**config.mk**
```make
export PLATFORM = asap7
export DESIGN_NAME = lag_pl_input_buffer_flat
export DESIGN_NICKNAME = d
export VERILOG_FILES = /design/src/rtl/lag_pl_input_buffer_pkg.sv /design/src/rtl/lag_pl_input_buffer_if.sv /design/src/rtl/lag_pl_fifo.sv /design/src/rtl/lag_pl_input_buffer.sv /design/src/flat_wrapper.sv
export SDC_FILE = /design/constraint.sdc
export NUM_CORES = 1
export LEC_CHECK = 0
export BUFFER_PORTS_ARGS = -buffer_cell BUFx4_ASAP7_75t_R
export CORE_MARGIN = 1.2
export CORE_UTILIZATION = 30
export CORNER = TC
export CTS_CLUSTER_DIAMETER = 30
export CTS_CLUSTER_SIZE = 16
export DETAILED_ROUTE_END_ITERATION = 7
export GPL_ROUTABILITY_DRIVEN = 0
export GPL_TIMING_DRIVEN = 0
export HOLD_SLACK_MARGIN = 6.0
export PLACE_DENSITY = 0.55
export SYNTH_ARGS = -nofsm -noshare
export SYNTH_HDL_FRONTEND = slang
export SYNTH_SLANG_ARGS = --single-unit
```
**constraint.sdc**
```tcl
# times in ps, capacitances in fF
create_clock -name clk -period 390 [get_ports clk]
set_input_delay 39 -clock clk [delete_from_list [all_inputs] [get_ports clk]]
set_output_delay 39 -clock clk [all_outputs]
set_load 1 [all_outputs]
```
**src/rtl/lag_pl_input_buffer_pkg.sv**
```systemverilog
// Shared types for the receive-side per-PL input buffer.
//   flit_t       : one flit on the link
//   pl_t         : physical-lane index
//   chan_cntrl_t : reverse-channel control word; credits[i] pulses once per
//                  flit dequeued from PL i
//   clogb2       : ceil(log2(value)), minimum 1, for pointer/counter widths
package lag_pl_input_buffer_pkg;

  localparam int unsigned FLIT_WIDTH = 64;
  localparam int unsigned MAX_PLS    = 8;

  typedef logic [FLIT_WIDTH-1:0]      flit_t;
  typedef logic [$clog2(MAX_PLS)-1:0] pl_t;

  typedef struct packed {
    logic [MAX_PLS-1:0] credits;
    logic [3:0]         vc_id;
    logic               link_up;
  } chan_cntrl_t;

  function automatic int unsigned clogb2(input int unsigned value);
    int unsigned r;
    int unsigned v;
    r = 0;
    v = value - 1;
    while (v != 0) begin
      r++;
      v = v >> 1;
    end
    return (r == 0) ? 1 : r;
  endfunction

endpackage

```
**src/rtl/lag_pl_input_buffer_if.sv**
```systemverilog
// Bundle between the link receiver / router input stage and the buffer.
//   master : drives flit_in, flit_valid_in, deq; observes the rest
//   slave  : the buffer itself
interface lag_pl_input_buffer_if
  import lag_pl_input_buffer_pkg::*;
#(
  parameter int unsigned num_pls    = 4,
  parameter int unsigned flit_width = FLIT_WIDTH,
  parameter int unsigned occ_bits   = 3
);
  logic [flit_width-1:0]               flit_in;
  logic [num_pls-1:0]                  flit_valid_in;
  logic [num_pls-1:0]                  deq;
  logic [num_pls-1:0][flit_width-1:0]  head_flit;
  logic [num_pls-1:0]                  head_valid;
  chan_cntrl_t                         channel_cntrl_out;
  logic [num_pls-1:0][occ_bits-1:0]    pl_occupancy;
  logic [num_pls-1:0]                  overflow_err;

  modport master (
    output flit_in, flit_valid_in, deq,
    input  head_flit, head_valid, channel_cntrl_out, pl_occupancy, overflow_err
  );

  modport slave (
    input  flit_in, flit_valid_in, deq,
    output head_flit, head_valid, channel_cntrl_out, pl_occupancy, overflow_err
  );
endinterface

```
**src/rtl/lag_pl_fifo.sv**
```systemverilog
// Single-PL circular FIFO with registered credit pulse and sticky overflow.
//   flit_i/wr_i    : enqueue request (already qualified by the one-hot check)
//   viol_i         : external protocol violation for this PL (multi-hot)
//   deq_i          : consumer pops the head
//   head_flit_o    : entry at rd_ptr (combinational mux of storage)
//   head_valid_o   : FIFO non-empty
//   occ_o          : stored entries
//   credit_o       : one-cycle pulse the cycle after each effective dequeue
//   overflow_err_o : sticky until reset
module lag_pl_fifo #(
  parameter int unsigned depth    = 4,
  parameter int unsigned width    = 64,
  parameter int unsigned ptr_bits = 2,
  parameter int unsigned occ_bits = 3
) (
  input  logic             clk,
  input  logic             rst_n,
  input  logic [width-1:0] flit_i,
  input  logic             wr_i,
  input  logic             viol_i,
  input  logic             deq_i,
  output logic [width-1:0] head_flit_o,
  output logic             head_valid_o,
  output logic [occ_bits-1:0] occ_o,
  output logic             credit_o,
  output logic             overflow_err_o
);

  localparam logic [ptr_bits-1:0] PTR_LAST = ptr_bits'(depth - 1);
  localparam logic [occ_bits-1:0] OCC_FULL = occ_bits'(depth);

  logic [width-1:0]    mem_q [depth];
  logic [ptr_bits-1:0] wr_ptr_q, wr_ptr_d;
  logic [ptr_bits-1:0] rd_ptr_q, rd_ptr_d;
  logic [occ_bits-1:0] occ_q, occ_d;
  logic                credit_q, credit_d;
  logic                ovf_q, ovf_d;
  logic                full, empty, do_enq, do_deq;

  assign full   = (occ_q == OCC_FULL);
  assign empty  = (occ_q == '0);
  // A write into a full FIFO is a violation even when a pop frees a slot
  // in the same cycle, so the enqueue qualifier looks only at occ_q.
  assign do_enq = wr_i & ~full;
  assign do_deq = deq_i & ~empty;

  always_comb begin
    wr_ptr_d = wr_ptr_q;
    rd_ptr_d = rd_ptr_q;
    occ_d    = occ_q;
    if (do_enq) wr_ptr_d = (wr_ptr_q == PTR_LAST) ? '0 : wr_ptr_q + ptr_bits'(1);
    if (do_deq) rd_ptr_d = (rd_ptr_q == PTR_LAST) ? '0 : rd_ptr_q + ptr_bits'(1);
    case ({do_enq, do_deq})
      2'b10:   occ_d = occ_q + occ_bits'(1);
      2'b01:   occ_d = occ_q - occ_bits'(1);
      default: occ_d = occ_q;
    endcase
    credit_d = do_deq;
    ovf_d    = ovf_q | viol_i | (wr_i & full);
  end

  always_ff @(posedge clk or negedge rst_n) begin
    if (!rst_n) begin
      wr_ptr_q <= '0;
      rd_ptr_q <= '0;
      occ_q    <= '0;
      credit_q <= 1'b0;
      ovf_q    <= 1'b0;
    end else begin
      wr_ptr_q <= wr_ptr_d;
      rd_ptr_q <= rd_ptr_d;
      occ_q    <= occ_d;
      credit_q <= credit_d;
      ovf_q    <= ovf_d;
    end
  end

  // Storage needs no reset: head_valid gates its use.
  always_ff @(posedge clk) begin
    if (do_enq) mem_q[wr_ptr_q] <= flit_i;
  end

  assign head_flit_o    = mem_q[rd_ptr_q];
  assign head_valid_o   = ~empty;
  assign occ_o          = occ_q;
  assign credit_o       = credit_q;
  assign overflow_err_o = ovf_q;

endmodule

```
**src/rtl/lag_pl_input_buffer.sv**
```systemverilog
// Receive-side per-PL input buffer with credit return.
//   clk, rst_n : clock, asynchronous active-low reset
//   bus        : slave side of lag_pl_input_buffer_if (flit in, dequeue,
//                head flits, occupancy, credits, overflow flags)
// One lag_pl_fifo per PL; this level fans out flit_in, rejects multi-hot
// flit_valid_in and packs the credit pulses into channel_cntrl_out.
module lag_pl_input_buffer
  import lag_pl_input_buffer_pkg::*;
#(
  parameter int unsigned num_pls    = 4,
  parameter int unsigned buf_depth  = 4,
  parameter int unsigned flit_width = FLIT_WIDTH,
  parameter int unsigned ptr_bits   = clogb2(buf_depth),
  parameter int unsigned occ_bits   = clogb2(buf_depth + 1)
) (
  input logic                  clk,
  input logic                  rst_n,
  lag_pl_input_buffer_if.slave bus
);

  logic [num_pls-1:0]                 valid_in;
  logic                               multi_hot;
  logic [num_pls-1:0][flit_width-1:0] head_flit;
  logic [num_pls-1:0]                 head_valid;
  logic [num_pls-1:0][occ_bits-1:0]   occ;
  logic [num_pls-1:0]                 credits;
  logic [num_pls-1:0]                 ovf;
  chan_cntrl_t                        cc;

  assign valid_in  = bus.flit_valid_in;
  // More than one bit set: clearing the lowest set bit leaves something.
  assign multi_hot = |(valid_in & (valid_in - num_pls'(1)));

  for (genvar g = 0; g < num_pls; g++) begin : g_pl
    lag_pl_fifo #(
      .depth    (buf_depth),
      .width    (flit_width),
      .ptr_bits (ptr_bits),
      .occ_bits (occ_bits)
    ) u_fifo (
      .clk            (clk),
      .rst_n          (rst_n),
      .flit_i         (bus.flit_in),
      .wr_i           (valid_in[g] & ~multi_hot),
      .viol_i         (valid_in[g] & multi_hot),
      .deq_i          (bus.deq[g]),
      .head_flit_o    (head_flit[g]),
      .head_valid_o   (head_valid[g]),
      .occ_o          (occ[g]),
      .credit_o       (credits[g]),
      .overflow_err_o (ovf[g])
    );
  end

  always_comb begin
    cc = '0;
    cc.credits[num_pls-1:0] = credits;
  end

  assign bus.head_flit         = head_flit;
  assign bus.head_valid        = head_valid;
  assign bus.pl_occupancy      = occ;
  assign bus.overflow_err      = ovf;
  assign bus.channel_cntrl_out = cc;

endmodule

```
**src/flat_wrapper.sv**
```systemverilog
// flat-port wrapper written by rule: the top's interface ports become plain ports
module lag_pl_input_buffer_flat import lag_pl_input_buffer_pkg::*;
#(
  parameter int unsigned num_pls    = 4,
  parameter int unsigned buf_depth  = 4,
  parameter int unsigned flit_width = FLIT_WIDTH,
  parameter int unsigned ptr_bits   = clogb2(buf_depth),
  parameter int unsigned occ_bits   = clogb2(buf_depth + 1)
)
  (clk, rst_n, bus_flit_in, bus_flit_valid_in, bus_deq, bus_head_flit, bus_head_valid, bus_channel_cntrl_out, bus_pl_occupancy, bus_overflow_err);
  lag_pl_input_buffer_if #(.num_pls(num_pls), .flit_width(flit_width), .occ_bits(occ_bits)) bus_i ();
  input logic clk;
  input logic rst_n;
  input wire logic [$bits(bus_i.flit_in)-1:0] bus_flit_in;
  input wire logic [$bits(bus_i.flit_valid_in)-1:0] bus_flit_valid_in;
  input wire logic [$bits(bus_i.deq)-1:0] bus_deq;
  output wire logic [$bits(bus_i.head_flit)-1:0] bus_head_flit;
  output wire logic [$bits(bus_i.head_valid)-1:0] bus_head_valid;
  output wire logic [$bits(bus_i.channel_cntrl_out)-1:0] bus_channel_cntrl_out;
  output wire logic [$bits(bus_i.pl_occupancy)-1:0] bus_pl_occupancy;
  output wire logic [$bits(bus_i.overflow_err)-1:0] bus_overflow_err;
  assign bus_i.flit_in = bus_flit_in;
  assign bus_i.flit_valid_in = bus_flit_valid_in;
  assign bus_i.deq = bus_deq;
  assign bus_head_flit = bus_i.head_flit;
  assign bus_head_valid = bus_i.head_valid;
  assign bus_channel_cntrl_out = bus_i.channel_cntrl_out;
  assign bus_pl_occupancy = bus_i.pl_occupancy;
  assign bus_overflow_err = bus_i.overflow_err;
  lag_pl_input_buffer #(.num_pls(num_pls), .buf_depth(buf_depth), .flit_width(flit_width), .ptr_bits(ptr_bits), .occ_bits(occ_bits)) u_core (.clk(clk), .rst_n(rst_n), .bus(bus_i));
endmodule
```
==> results of run 1 <==
-- registers in the layout, indices dropped and copies added (netlist names) --
register / flops
u_core.g_pl.u_fifo.rd_ptr_q: 8
u_core.g_pl.u_fifo.credit_o: 4
u_core.g_pl.u_fifo.mem_q: 1024
u_core.g_pl.u_fifo.overflow_err_o: 4
u_core.g_pl.u_fifo.wr_ptr_q: 8
u_core.g_pl.u_fifo.occ_o: 12
-- path summary, 6_finish.rpt --
kind,start,to,slack [ps],depth (start not counted)
max in group asynchronous,rst_n,u_core.g_pl[1].u_fifo.wr_ptr_q[1],311,4
min,bus_flit_in[60],u_core.g_pl[0].u_fifo.mem_q[2][60],20,4
min in group asynchronous,rst_n,u_core.g_pl[3].u_fifo.occ_o[0],29,4
max reg2reg,u_core.g_pl[0].u_fifo.occ_o[0],u_core.g_pl[0].u_fifo.mem_q[2][47],35,8
min reg2reg,u_core.g_pl[0].u_fifo.mem_q[1][2],u_core.g_pl[0].u_fifo.mem_q[1][2],65,2
max,u_core.g_pl[2].u_fifo.rd_ptr_q[0],bus_head_flit[189],-15,8
-- per-layer routing --
metal | GRT usage (%) | vias up
M2 | 23.3 | 28400
M6 | 0 | 0
M3 | 19.9 | 2835
M7 | 0 | -
M4 | 3.23 | 374
M5 | 1.33 | 2
M1 | - | 18700
-- worst register-to-register path, stage delays in order, from the launching register on --
cell	delay, ps
DFFASRHQNx1	55
BUFx2	33
NAND2x1	24
OR2x2	31
AND4x1	34
BUFx3	35
BUFx3	53
BUFx3	47
AO21x1	24
-- stage by stage --
step / std cells / utilization [%] / cell area [um^2] / setup WS [ps]
detailed placement: 6192 / 32.3 / 740 / 21.2
CTS: 6479 / 35.3 / 808 / -25.0
finish: 6495 / 35.7 / 816 / -14.8
floorplan: 5396 / - / 691 / 91.8
global route: 6495 / 35.7 / 816 / -28.9
global placement: 6192 / 32.3 / 740 / 20.7
-- layout by cell type, fill, tap and decap left out, types with 22 or more instances in the layout --
master / n
BUFx24: 69
BUFx6f: 120
OR2x2: 195
BUFx2: 404
DFFASRHQNx1: 36
INVx1: 357
NAND2x1: 315
AO21x2: 191
BUFx12f: 101
NOR2x1: 1026
OAI21x1: 193
BUFx4f: 80
DFFHQNx1: 1024
TIEHIx1: 36
BUFx3: 121
XNOR2x2: 22
AO21x1: 1098
OA21x2: 70
OA211x2: 260
BUFx4: 229
-- layout make-up --
type	count	area, um^2
clock inverter	2	0.729
tap	443	12.9
timing repair buffer	571	62.4
sequential	1060	312
multi-input combinational	3445	322
clock buffer	86	33.7
buffer	477	54.0
tie	45	1.97
fill	10700	1470
timing repair inverter	2	0.102
inverter	364	16.1
-- where the power goes --
part           total (uW)  internal [uW]  leakage [uW]  switching (uW)
Sequential           7420           6170         0.240            1250
Combinational       10200           5950         0.416            4250
Clock                3140           1950        0.0551            1190
-- kinds of logic (layout without fill, tap and decap cells) --
| logic type | after synthesis | after routing |
|---|---|---|
| other | 2 | 45 |
| buffers and inverters | 846 | 1502 |
| xor gates and xnor gates | 25 | 25 |
| DFF | 1060 | 1060 |
| and+or+nand+nor | 1604 | 1604 |
| AOI/OAI and AO/OA | 1816 | 1816 |
-- what timing repair did --
action                     4_1_cts  5_1_grt
resized for setup              580      236
setup endpoints to repair      256      236
setup buffers                   17       20
gates cloned                    28        8
hold endpoints to repair       509        0
hold buffers                   154        0
pin swaps                        5       24
==> metrics.md, run 1 <==
| Metric | Value |
|---|---|
| Total gr overflow | 0 |
| Slew headroom | about 40% |
| Buf/Inv on CP | 5 |
| Sequential area share after synthesis | between 40 and 50% |
| Yosys reg bits | between 1000 and 1500 |
| Main combinational cell family by area after synthesis | compound AO/OA/AOI/OAI gates |
| Worst vdd ir | 6190 uV |
| Die Span Y | 50.3 um |
| Final ANT Viol Nets | 0 |
| Area Overhead vs Synth | 18.3% |
| Antenna cell count | 0 |
| Post-synthesis instance total | between 5000 and 6000 |
| Reg clk slew, reported paths | 15 ps |
| Hold_ws | 20.4 ps |
| Port Buffer Count | around 350 |
| DR WL M4 | between 2 and 2.5 mm |
| Largest cells by area after synthesis | DFFHQNx1 (43%), AO21x1 (15%), NOR2x1 (13%), OA211x2 (4.4%), NAND2x1 (4.1%) |
| Ys async rst share | around 3.4% |
| Failing checks | setup timing |
| Synth area leader | DFFHQNx1 |
| Area share of the leading cell type in the synthesized netlist | 43.3% |
| Worst setup SP type | register |
| CORE AREA | ~2300 um^2 |
| Cell Area, Synth | slightly below 700 um^2 |
| Outcome | complete, but fails checks |
| Pwr per Cell Area | ~25000 nW/um^2 |
| CP max FO | 8 |
| DP Wirelength | ~15 mm |
| Routed vias | 50300 |
| Top-count cell post-synth | AO21x1 |
| Avg Cell Area, Syn | between 0.1 and 0.15 um^2 |
| RSZ-0062 raised after global routing | yes |
| Crit-path most repeated cell | BUFx12f |
| CTS H-tree lvls | 3 |
| Fin crit share | 104% |
| Horiz. Die Dim | just over 50 um |
| Post-layout nets | between 6000 and 7000 |
| Synth top cells by count | AO21x1 (1209), NOR2x1 (1031), DFFHQNx1 (1024) |
| Total power | roughly 21000 uW |
| Ys flop type | DFFHQNx1 |
| Worst-margin pin slew | 194 ps |
| CTS Root Cell | BUFx16f |
| Cell family with most CP delay | buffers and inverters |
| Cell leakage power | 0.711 uW |
| Max Cap Violations | 0 |
| CP Capture Type | primary output |
| Crit path DAT | about 370 ps |
| Ys Warns | 1 |
| WP data required | roughly 350 ps |
| Final Max Slew Viols | 0 |
| Setup WS post-layout | -14.8 ps |
| I/O pin count | between 300 and 400 |
| DR top layer | M6 |
| Post-synthesis xor/xnor area fraction | less than 1% |
| DR DRC count | 0 |
| Clock buffer depth | 3 |
| WS Path Type | reg -> out |
| Critical-path cell list | BUFx6f, BUFx12f, BUFx3, BUFx12f, NAND2x1, OA211x2, AO21x1, BUFx4f |
| DR iter-0 viols | between 1000 and 1500 |
| Worst hold-check path type | in -> reg |
| WL final | roughly 22 mm |
| Site Rows | between 150 and 200 |
| First-pass detailed-route iteration total | 5 |
| Slowest CP cell | DFFASRHQNx1 |
| Tmin final | between 400 and 500 ps |
| Vias per cell | roughly 7.7 |
| M2 WL | between 8 and 9 mm |
| Compound-Gate Fraction of Synth Area | around 25% |
| TritonCTS buffer count | 76 |
| Worst clock skew | 10.4 ps |
| DR WL/cell | 3.34 um |
| Fmax | 2470 MHz |
| Total negative slack | -677 ps |
| First-pass GRT wire length | between 20 and 30 mm |
| Yosys cell types | 32 |
| Largest net degree at the start of global routing | 37 |
| Simple-Gate Fraction of Synth Area | approximately 20% |
| Final hold viol count | 0 |
| CTS tree | built |
| Clock Latency Late Sink | ~96 ps |
| Final setup vio count | approximately 120 |
| Worst path max stage delay | about 58 ps |
| CTS sink cnt | roughly 1100 |
| DIE AREA | around 2500 um^2 |
| M3 WL post-DR | between 10 and 15 mm |
| GRT Resource Usage Total | under 10% |
| Vias in the first global route | roughly 43000 |
| Adder-cell share of the synthesized area | 0% |
| Starting Density | 30.1% |
| Proportion of layout cells with a drive suffix above 1 | a little under a third |
Power figures use the tool's default switching activity.
==> run 2: changes to the inputs <==
Settings changed: CELL_PAD_IN_SITES_DETAIL_PLACEMENT set to 0, CELL_PAD_IN_SITES_GLOBAL_PLACEMENT set to 1, PLACE_DENSITY 0.55 to 0.63.
==> run 2 against run 1 <==
Net effect:
- the flow still finishes with violations (setup timing)
- clock-buffer cell count up 1
- combinational power increased by 6%
- first-iteration DRC count down 7.5%
- die area is the same
- design area rose by 2.2%
- critical path type unchanged
- highest routed layer is now M5
==> metrics.md, run 2 (synthesized netlist as in run 1, its figures left out) <==
| Metric | Value |
|---|---|
| Hold Path Depth | 4 |
| DR DRC count | 0 |
| Hold_sp | bus_flit_in[60] |
| Fmax | ~2500 MHz |
| DIE AREA | about 2500 um^2 |
| CTS H-tree lvls | 3 |
| Worst R2R End | u_core.g_pl[0].u_fifo.mem_q[2][29] |
| Site Rows | ~180 |
| Die Span Y | between 50 and 60 um |
| RSZ-0062 raised after global routing | yes |
| Register share of total power | a little over a third |
| WS Path Type | reg -> out |
| Setup WS post-layout | -16.8 ps |
| Vias in the first global route | roughly 43000 |
| Hold Path End | u_core.g_pl[0].u_fifo.mem_q[2][60] |
| Cell leakage power | 0.737 uW |
| Fin crit share | 104% |
| DP Area | 740 um^2 |
| Finished layout cell area | ~830 um^2 |
| Vias per cell | 7.82 |
| Clk pwr share | between 10% and 20% |
| Pint | around 14000 uW |
| M2 WL | 9.64 mm |
| Tmin final | roughly 410 ps |
| CTS Root Cell | BUFx16f |
| Worst r2r src | u_core.g_pl[0].u_fifo.occ_o[0] |
| Worst-margin pin slew | 204 ps |
| Worst clock skew | approximately 11 ps |
| Crit-path most repeated cell | BUFx12f |
| DP Wirelength | approximately 15 mm |
| Buf/Inv on CP | 5 |
| First-pass detailed-route iteration total | 5 |
| Starting Density | between 30% and 40% |
| WP data required | around 350 ps |
| Routed vias | around 51000 |
| Final ANT Viol Nets | 0 |
| Worst R2R Setup Slack | between 30 and 40 ps |
| I/O pin count | roughly 360 |
| Fin util | between 30% and 40% |
| Worst path max stage delay | between 50 and 60 ps |
| Comb power frac | a little over 50% |
| Max Cap Violations | 0 |
| Critical-path cell list | BUFx6f, BUFx12f, BUFx12f, BUFx12f, OR2x2, OAI21x1, AO21x1, BUFx4f |
| GRT Resource Usage Total | about a tenth |
| Antenna cell count | 0 |
| Reg clk slew, reported paths | between 10 and 15 ps |
| Slew headroom | 36.1% |
| DR WL/cell | roughly 3.4 um |
| DR WL M4 | around 1.9 mm |
| Area Overhead vs Synth | 20.9% |
| Clock buffer depth | 3 |
| CTS sink cnt | ~1100 |
| Cell family with most CP delay | buffers and inverters |
| TritonCTS buffer count | 76 |
| NetSw | a little under 7000 uW |
| Proportion of layout cells with a drive suffix above 1 | between 30% and 40% |
| CTS tree | built |
| Worst setup SP type | register |
| Crit path DAT | ~370 ps |
| DR iter-0 viols | 1000 |
| M3 WL post-DR | about 11 mm |
| Clock Latency Late Sink | about 100 ps |
| Final Max Slew Viols | 0 |
| Commonest non-fill, non-tap cells in the layout | AO21x1 (1101), NOR2x1 (1027), DFFHQNx1 (1024) |
| Post-layout nets | approximately 6200 |
| Worst vdd ir | 6680 uV |
| First-pass GRT wire length | ~30 mm |
| Max reg flops | 1024 |
| Place WS | around 17 ps |
| Failing checks | setup timing |
| Outcome | complete, but fails checks |
| Cells on worst reg2reg path | 8 |
| Horiz. Die Dim | approximately 50 um |
| Worst hold-check path type | in -> reg |
| Leading cell type in the layout, fill and taps excluded | AO21x1 |
| Total gr overflow | 0 |
| Sw Ratio | between 30% and 40% |
| Pwr per Cell Area | between 20000 and 30000 nW/um^2 |
| Largest Register | u_core.g_pl.u_fifo.mem_q |
| Final setup vio count | ~150 |
| Final hold viol count | 0 |
| Slowest CP cell | DFFASRHQNx1 |
| WL final | roughly 23 mm |
| Largest net degree at the start of global routing | 37 |
| CP Capture Type | primary output |
| CP max FO | 7 |
| Port Buffer Count | ~350 |
| CORE AREA | roughly 2300 um^2 |
-- run 2: cell count changes in the layout (fill, tap and decap cells not counted), moves of 4 or more --
| cell | change |
|---|---|
| NAND2x1 | -35 |
| NAND2x2 | +35 |
| BUFx4 | -103 |
| BUFx4f | +70 |
| BUFx12f | +44 |
| BUFx6f | +49 |
| BUFx3 | -5 |
| BUFx2 | +4 |
-- run 2: layout make-up --
cell class                      instances  area, um^2
Fill cell                           10900        1460
Inverter                              364        16.2
Clock inverter                          3       0.642
Clock buffer                           87        33.4
Sequential cell                      1060         312
Timing Repair inverter                  1      0.0583
Timing Repair Buffer                  627        75.7
Buffer                                479        56.8
Multi-Input combinational cell       3445         324
Tie cell                               45        1.97
Tap cell                              443        12.9
-- run 2: worst max-delay path by stage --
stage | to | slack, ps | cells after the start | from
2_1_floorplan | u_core.g_pl[2].u_fifo.mem_q[0][43] | 92 | 7 | u_core.g_pl[2].u_fifo.occ_o[1]
3_3_place_gp | bus_head_flit[127] | 21 | 7 | u_core.g_pl[1].u_fifo.rd_ptr_q[0]
3_5_place_dp | bus_head_flit[131] | 17 | 7 | u_core.g_pl[2].u_fifo.rd_ptr_q[0]
4_1_cts | bus_head_flit[28] | -31 | 6 | u_core.g_pl[0].u_fifo.rd_ptr_q[0]
5_1_grt | bus_head_flit[60] | -31 | 8 | u_core.g_pl[0].u_fifo.rd_ptr_q[0]
6_report | bus_head_flit[60] | -17 | 8 | u_core.g_pl[0].u_fifo.rd_ptr_q[0]
-- run 2: repair_timing --
item,CTS,global route
setup endpoints to repair,256,256
endpoints found under the hold margin,509,0
cloned,17,36
setup buffers,16,58
pin swaps,12,112
hold buffers,154,0
gates resized for setup,447,647
-- run 2: metrics by stage --
stage / power, uW / hold WS [ps] / TNS [ps] / std cells
after floorplan: 13800 / 17.8 / 0 / 5396
after global placement: 16500 / 61.7 / 0 / 6192
after detailed placement: 16600 / 62.1 / 0 / 6192
after CTS: 20400 / 6.20 / -4581 / 6469
after global routing: 22200 / 13.2 / -4209 / 6554
final: 21400 / 18.3 / -1023 / 6554
-- run 2: power by group through the flow --
stage	registers (uW)	clock network (uW)	logic [uW]
after floorplan	7400	0	6430
after global placement	7500	0	9030
after detailed placement	7510	0	9050
after CTS	7420	3160	9790
after global routing	7540	3260	11400
final	7450	3130	10800
-- run 2: layer usage --
| layer | track usage, % | vias to the layer above | part of all wire [%] |
|---|---|---|---|
| M4 | 2.78 | 391 | 8.2 |
| M7 | 0 | - | 0 |
| M6 | 0 | 0 | 0 |
| M2 | 24.7 | 29300 | 43 |
| M5 | 1.32 | 0 | 1.9 |
| M3 | 20.2 | 2765 | 47 |
| M1 | - | 18800 | - |
-- run 2: worst min-delay path, delay by kind of cell --
kind            cells  cell delay (ps)
simple gates        1               18
compound gates      1               17
buf+inv             2               39
==> run 3: changes to the inputs <==
Clock period 390 ps to 392 ps, I/O delays scaled along.
==> run 3 against run 2 <==
Net effect:
- non-clock buffer count fell by 19
- critical endpoint is now bus_head_flit[71]
- the flow still finishes with violations (setup timing)
- clock skew decreased by 0.84 ps
- clock power barely moved
- hold slack better by 0.84 ps
- setup slack improved by 0.29 ps
- die area did not move
- critical path depth fell by 1
- clock-buffer cell count unchanged
- critical path type unchanged
- routed wire length decreased by 0.54%
- sequential power shrank 0.7%
- combinational power about the same
- register-to-register slack improved by 3 ps
==> metrics.md, run 3 (synthesized netlist as in run 1, its figures left out) <==
| Metric | Value |
|---|---|
| Outcome | complete, but fails checks |
| Failing checks | setup timing |
| Site Rows | approximately 180 |
| Fmax | 2450 MHz |
| Cells on worst reg2reg path | 7 |
| Tmin final | 408 ps |
| CTS sink cnt | roughly 1100 |
| Antenna cell count | 0 |
| CTS H-tree lvls | 3 |
| Largest net degree at the start of global routing | 37 |
| Hold_sp | bus_flit_in[8] |
| Die Span Y | a little over 50 um |
| Starting Density | 30.1% |
| Final setup vio count | around 130 |
| Pint | about 14000 uW |
| Cell leakage power | approximately 0.72 uW |
| Vias per cell | 7.82 |
| Clock Latency Late Sink | 100 ps |
| WP data required | around 350 ps |
| Post-layout nets | just over 6000 |
| CP Capture Type | primary output |
| CTS Root Cell | BUFx16f |
| First-pass detailed-route iteration total | 4 |
| DIE AREA | approximately 2500 um^2 |
| Hold Path Depth | 4 |
| Pwr per Cell Area | approximately 25000 nW/um^2 |
| Max reg flops | 1024 |
| Reg clk slew, reported paths | between 10 and 15 ps |
| Slew headroom | a little over a third |
| CP max FO | 8 |
| Worst setup SP type | register |
| Proportion of layout cells with a drive suffix above 1 | between 30 and 40% |
| M3 WL post-DR | between 10 and 15 mm |
| Register share of total power | approximately a third |
| CORE AREA | about 2300 um^2 |
| Area Overhead vs Synth | 19.7% |
| DR iter-0 viols | 1006 |
| I/O pin count | 363 |
| Worst R2R End | u_core.g_pl[2].u_fifo.mem_q[1][20] |
| Commonest non-fill, non-tap cells in the layout | AO21x1 (1104), NOR2x1 (1030), DFFHQNx1 (1024) |
| Fin crit share | 104% |
| First-pass GRT wire length | 30.3 mm |
| Worst R2R Setup Slack | approximately 34 ps |
| Largest Register | u_core.g_pl.u_fifo.mem_q |
| Total power | about 21000 uW |
| Crit path DAT | around 370 ps |
| Leading cell type in the layout, fill and taps excluded | AO21x1 |
| GRT Resource Usage Total | 10.1% |
| Comb power frac | about 50% |
| Final ANT Viol Nets | 0 |
| Setup WS post-layout | -16.5 ps |
| Clk pwr share | ~15% |
| NetSw | about 6800 uW |
| Worst clock skew | approximately 10 ps |
| Final Max Slew Viols | 0 |
| Sw Ratio | 32.3% |
| Port Buffer Count | 353 |
| Max Cap Violations | 0 |
| WS Path Type | reg -> out |
| DR DRC count | 0 |
| M2 WL | between 9 and 10 mm |
| CTS tree | built |
| Final hold viol count | 0 |
| Total gr overflow | 0 |
| Vias in the first global route | roughly 43000 |
| WL final | 22.5 mm |
| DR WL M4 | between 1.5 and 2 mm |
| Worst-margin pin slew | just over 200 ps |
| Worst r2r src | u_core.g_pl[2].u_fifo.occ_o[0] |
| DR WL/cell | between 3 and 4 um |
| Horiz. Die Dim | approximately 50 um |
| DP Wirelength | ~15 mm |
| Worst vdd ir | ~6600 uV |
| TritonCTS buffer count | 76 |
| Clock buffer depth | 3 |
| RSZ-0062 raised after global routing | yes |
| Total negative slack | -870 ps |
| Routed vias | slightly above 50000 |
| Hold Path End | u_core.g_pl[3].u_fifo.mem_q[0][8] |
| Worst hold-check path type | in -> reg |
run 3: cell count changes in the layout (fill, tap and decap cells not counted), sizes merged:
cell | previous run | this run
BUF | 1193 | 1174
run 3: through the flow:
| step | hold slack [ps] | cells | util (%) | area (um^2) | setup slack [ps] |
|---|---|---|---|---|---|
| after floorplan | 18.0 | 5396 | - | 691 | 93.8 |
| after global placement | 61.9 | 6192 | 32.3 | 740 | 23.0 |
| after detailed placement | 62.3 | 6192 | 32.3 | 740 | 18.5 |
| after CTS | 7.00 | 6468 | 35.0 | 802 | -28.8 |
| after global routing | 13.4 | 6535 | 36.1 | 825 | -28.9 |
| final | 19.2 | 6535 | 36.1 | 825 | -16.5 |
run 3: worst max-delay path by stage:
stage	startpoint	to	slack [ps]
2_1_floorplan	u_core.g_pl[2].u_fifo.occ_o[1]	u_core.g_pl[2].u_fifo.mem_q[0][43]	94
3_3_place_gp	u_core.g_pl[1].u_fifo.rd_ptr_q[0]	bus_head_flit[127]	23
4_1_cts	u_core.g_pl[0].u_fifo.rd_ptr_q[0]	bus_head_flit[28]	-29
5_1_grt	u_core.g_pl[1].u_fifo.rd_ptr_q[0]	bus_head_flit[64]	-29
3_5_place_dp	u_core.g_pl[2].u_fifo.rd_ptr_q[0]	bus_head_flit[131]	19
6_report	u_core.g_pl[1].u_fifo.rd_ptr_q[0]	bus_head_flit[71]	-16
run 3: layer usage:
metal  track usage (%)  part of all wire [%]  up-vias
M7                   0                     0        -
M6                   0                     0        0
M5                1.32                   1.9        2
M4                2.79                   8.4      370
M3                20.2                    47     2709
M2                24.6                    42    29200
M1                   -                     -    18800
run 3: power groups by stage:
stage               logic (uW)  clock network, uW  registers (uW)
floorplan                 6400                  0            7360
global placement          8980                  0            7460
detailed placement        9000                  0            7470
CTS                       9720               3140            7380
global route             11000               3250            7490
finish                   10500               3120            7400
run 3: final cells by class:
cell class | count | area [um^2]
clock inverters | 3 | 0.642
repair buffers | 607 | 70.1
multi-input cells | 3445 | 323
well taps | 443 | 12.9
plain buffers | 480 | 55.2
inverters | 364 | 16.2
repair inverters | 1 | 0.0583
fillers | 11000 | 1460
clock buffers | 87 | 33.4
flip-flops and latches | 1060 | 312
tie cells | 45 | 1.97
run 3: repair_timing:
item,4_1_cts,5_1_grt
pin swaps,12,69
endpoints found under the hold margin,498,0
setup endpoints to repair,256,256
cloned,15,28
resized for setup,442,506
hold buffers,156,0
setup buffers,15,46
run 3: worst max-delay path, cell delays in order (launching register included):
cell and delay, ps:
DFFASRHQNx1 76, BUFx6f 35, BUFx12f 22, BUFx12f 29
OR2x2 26, OAI21x1 9, AO21x2 32, BUFx6f 21
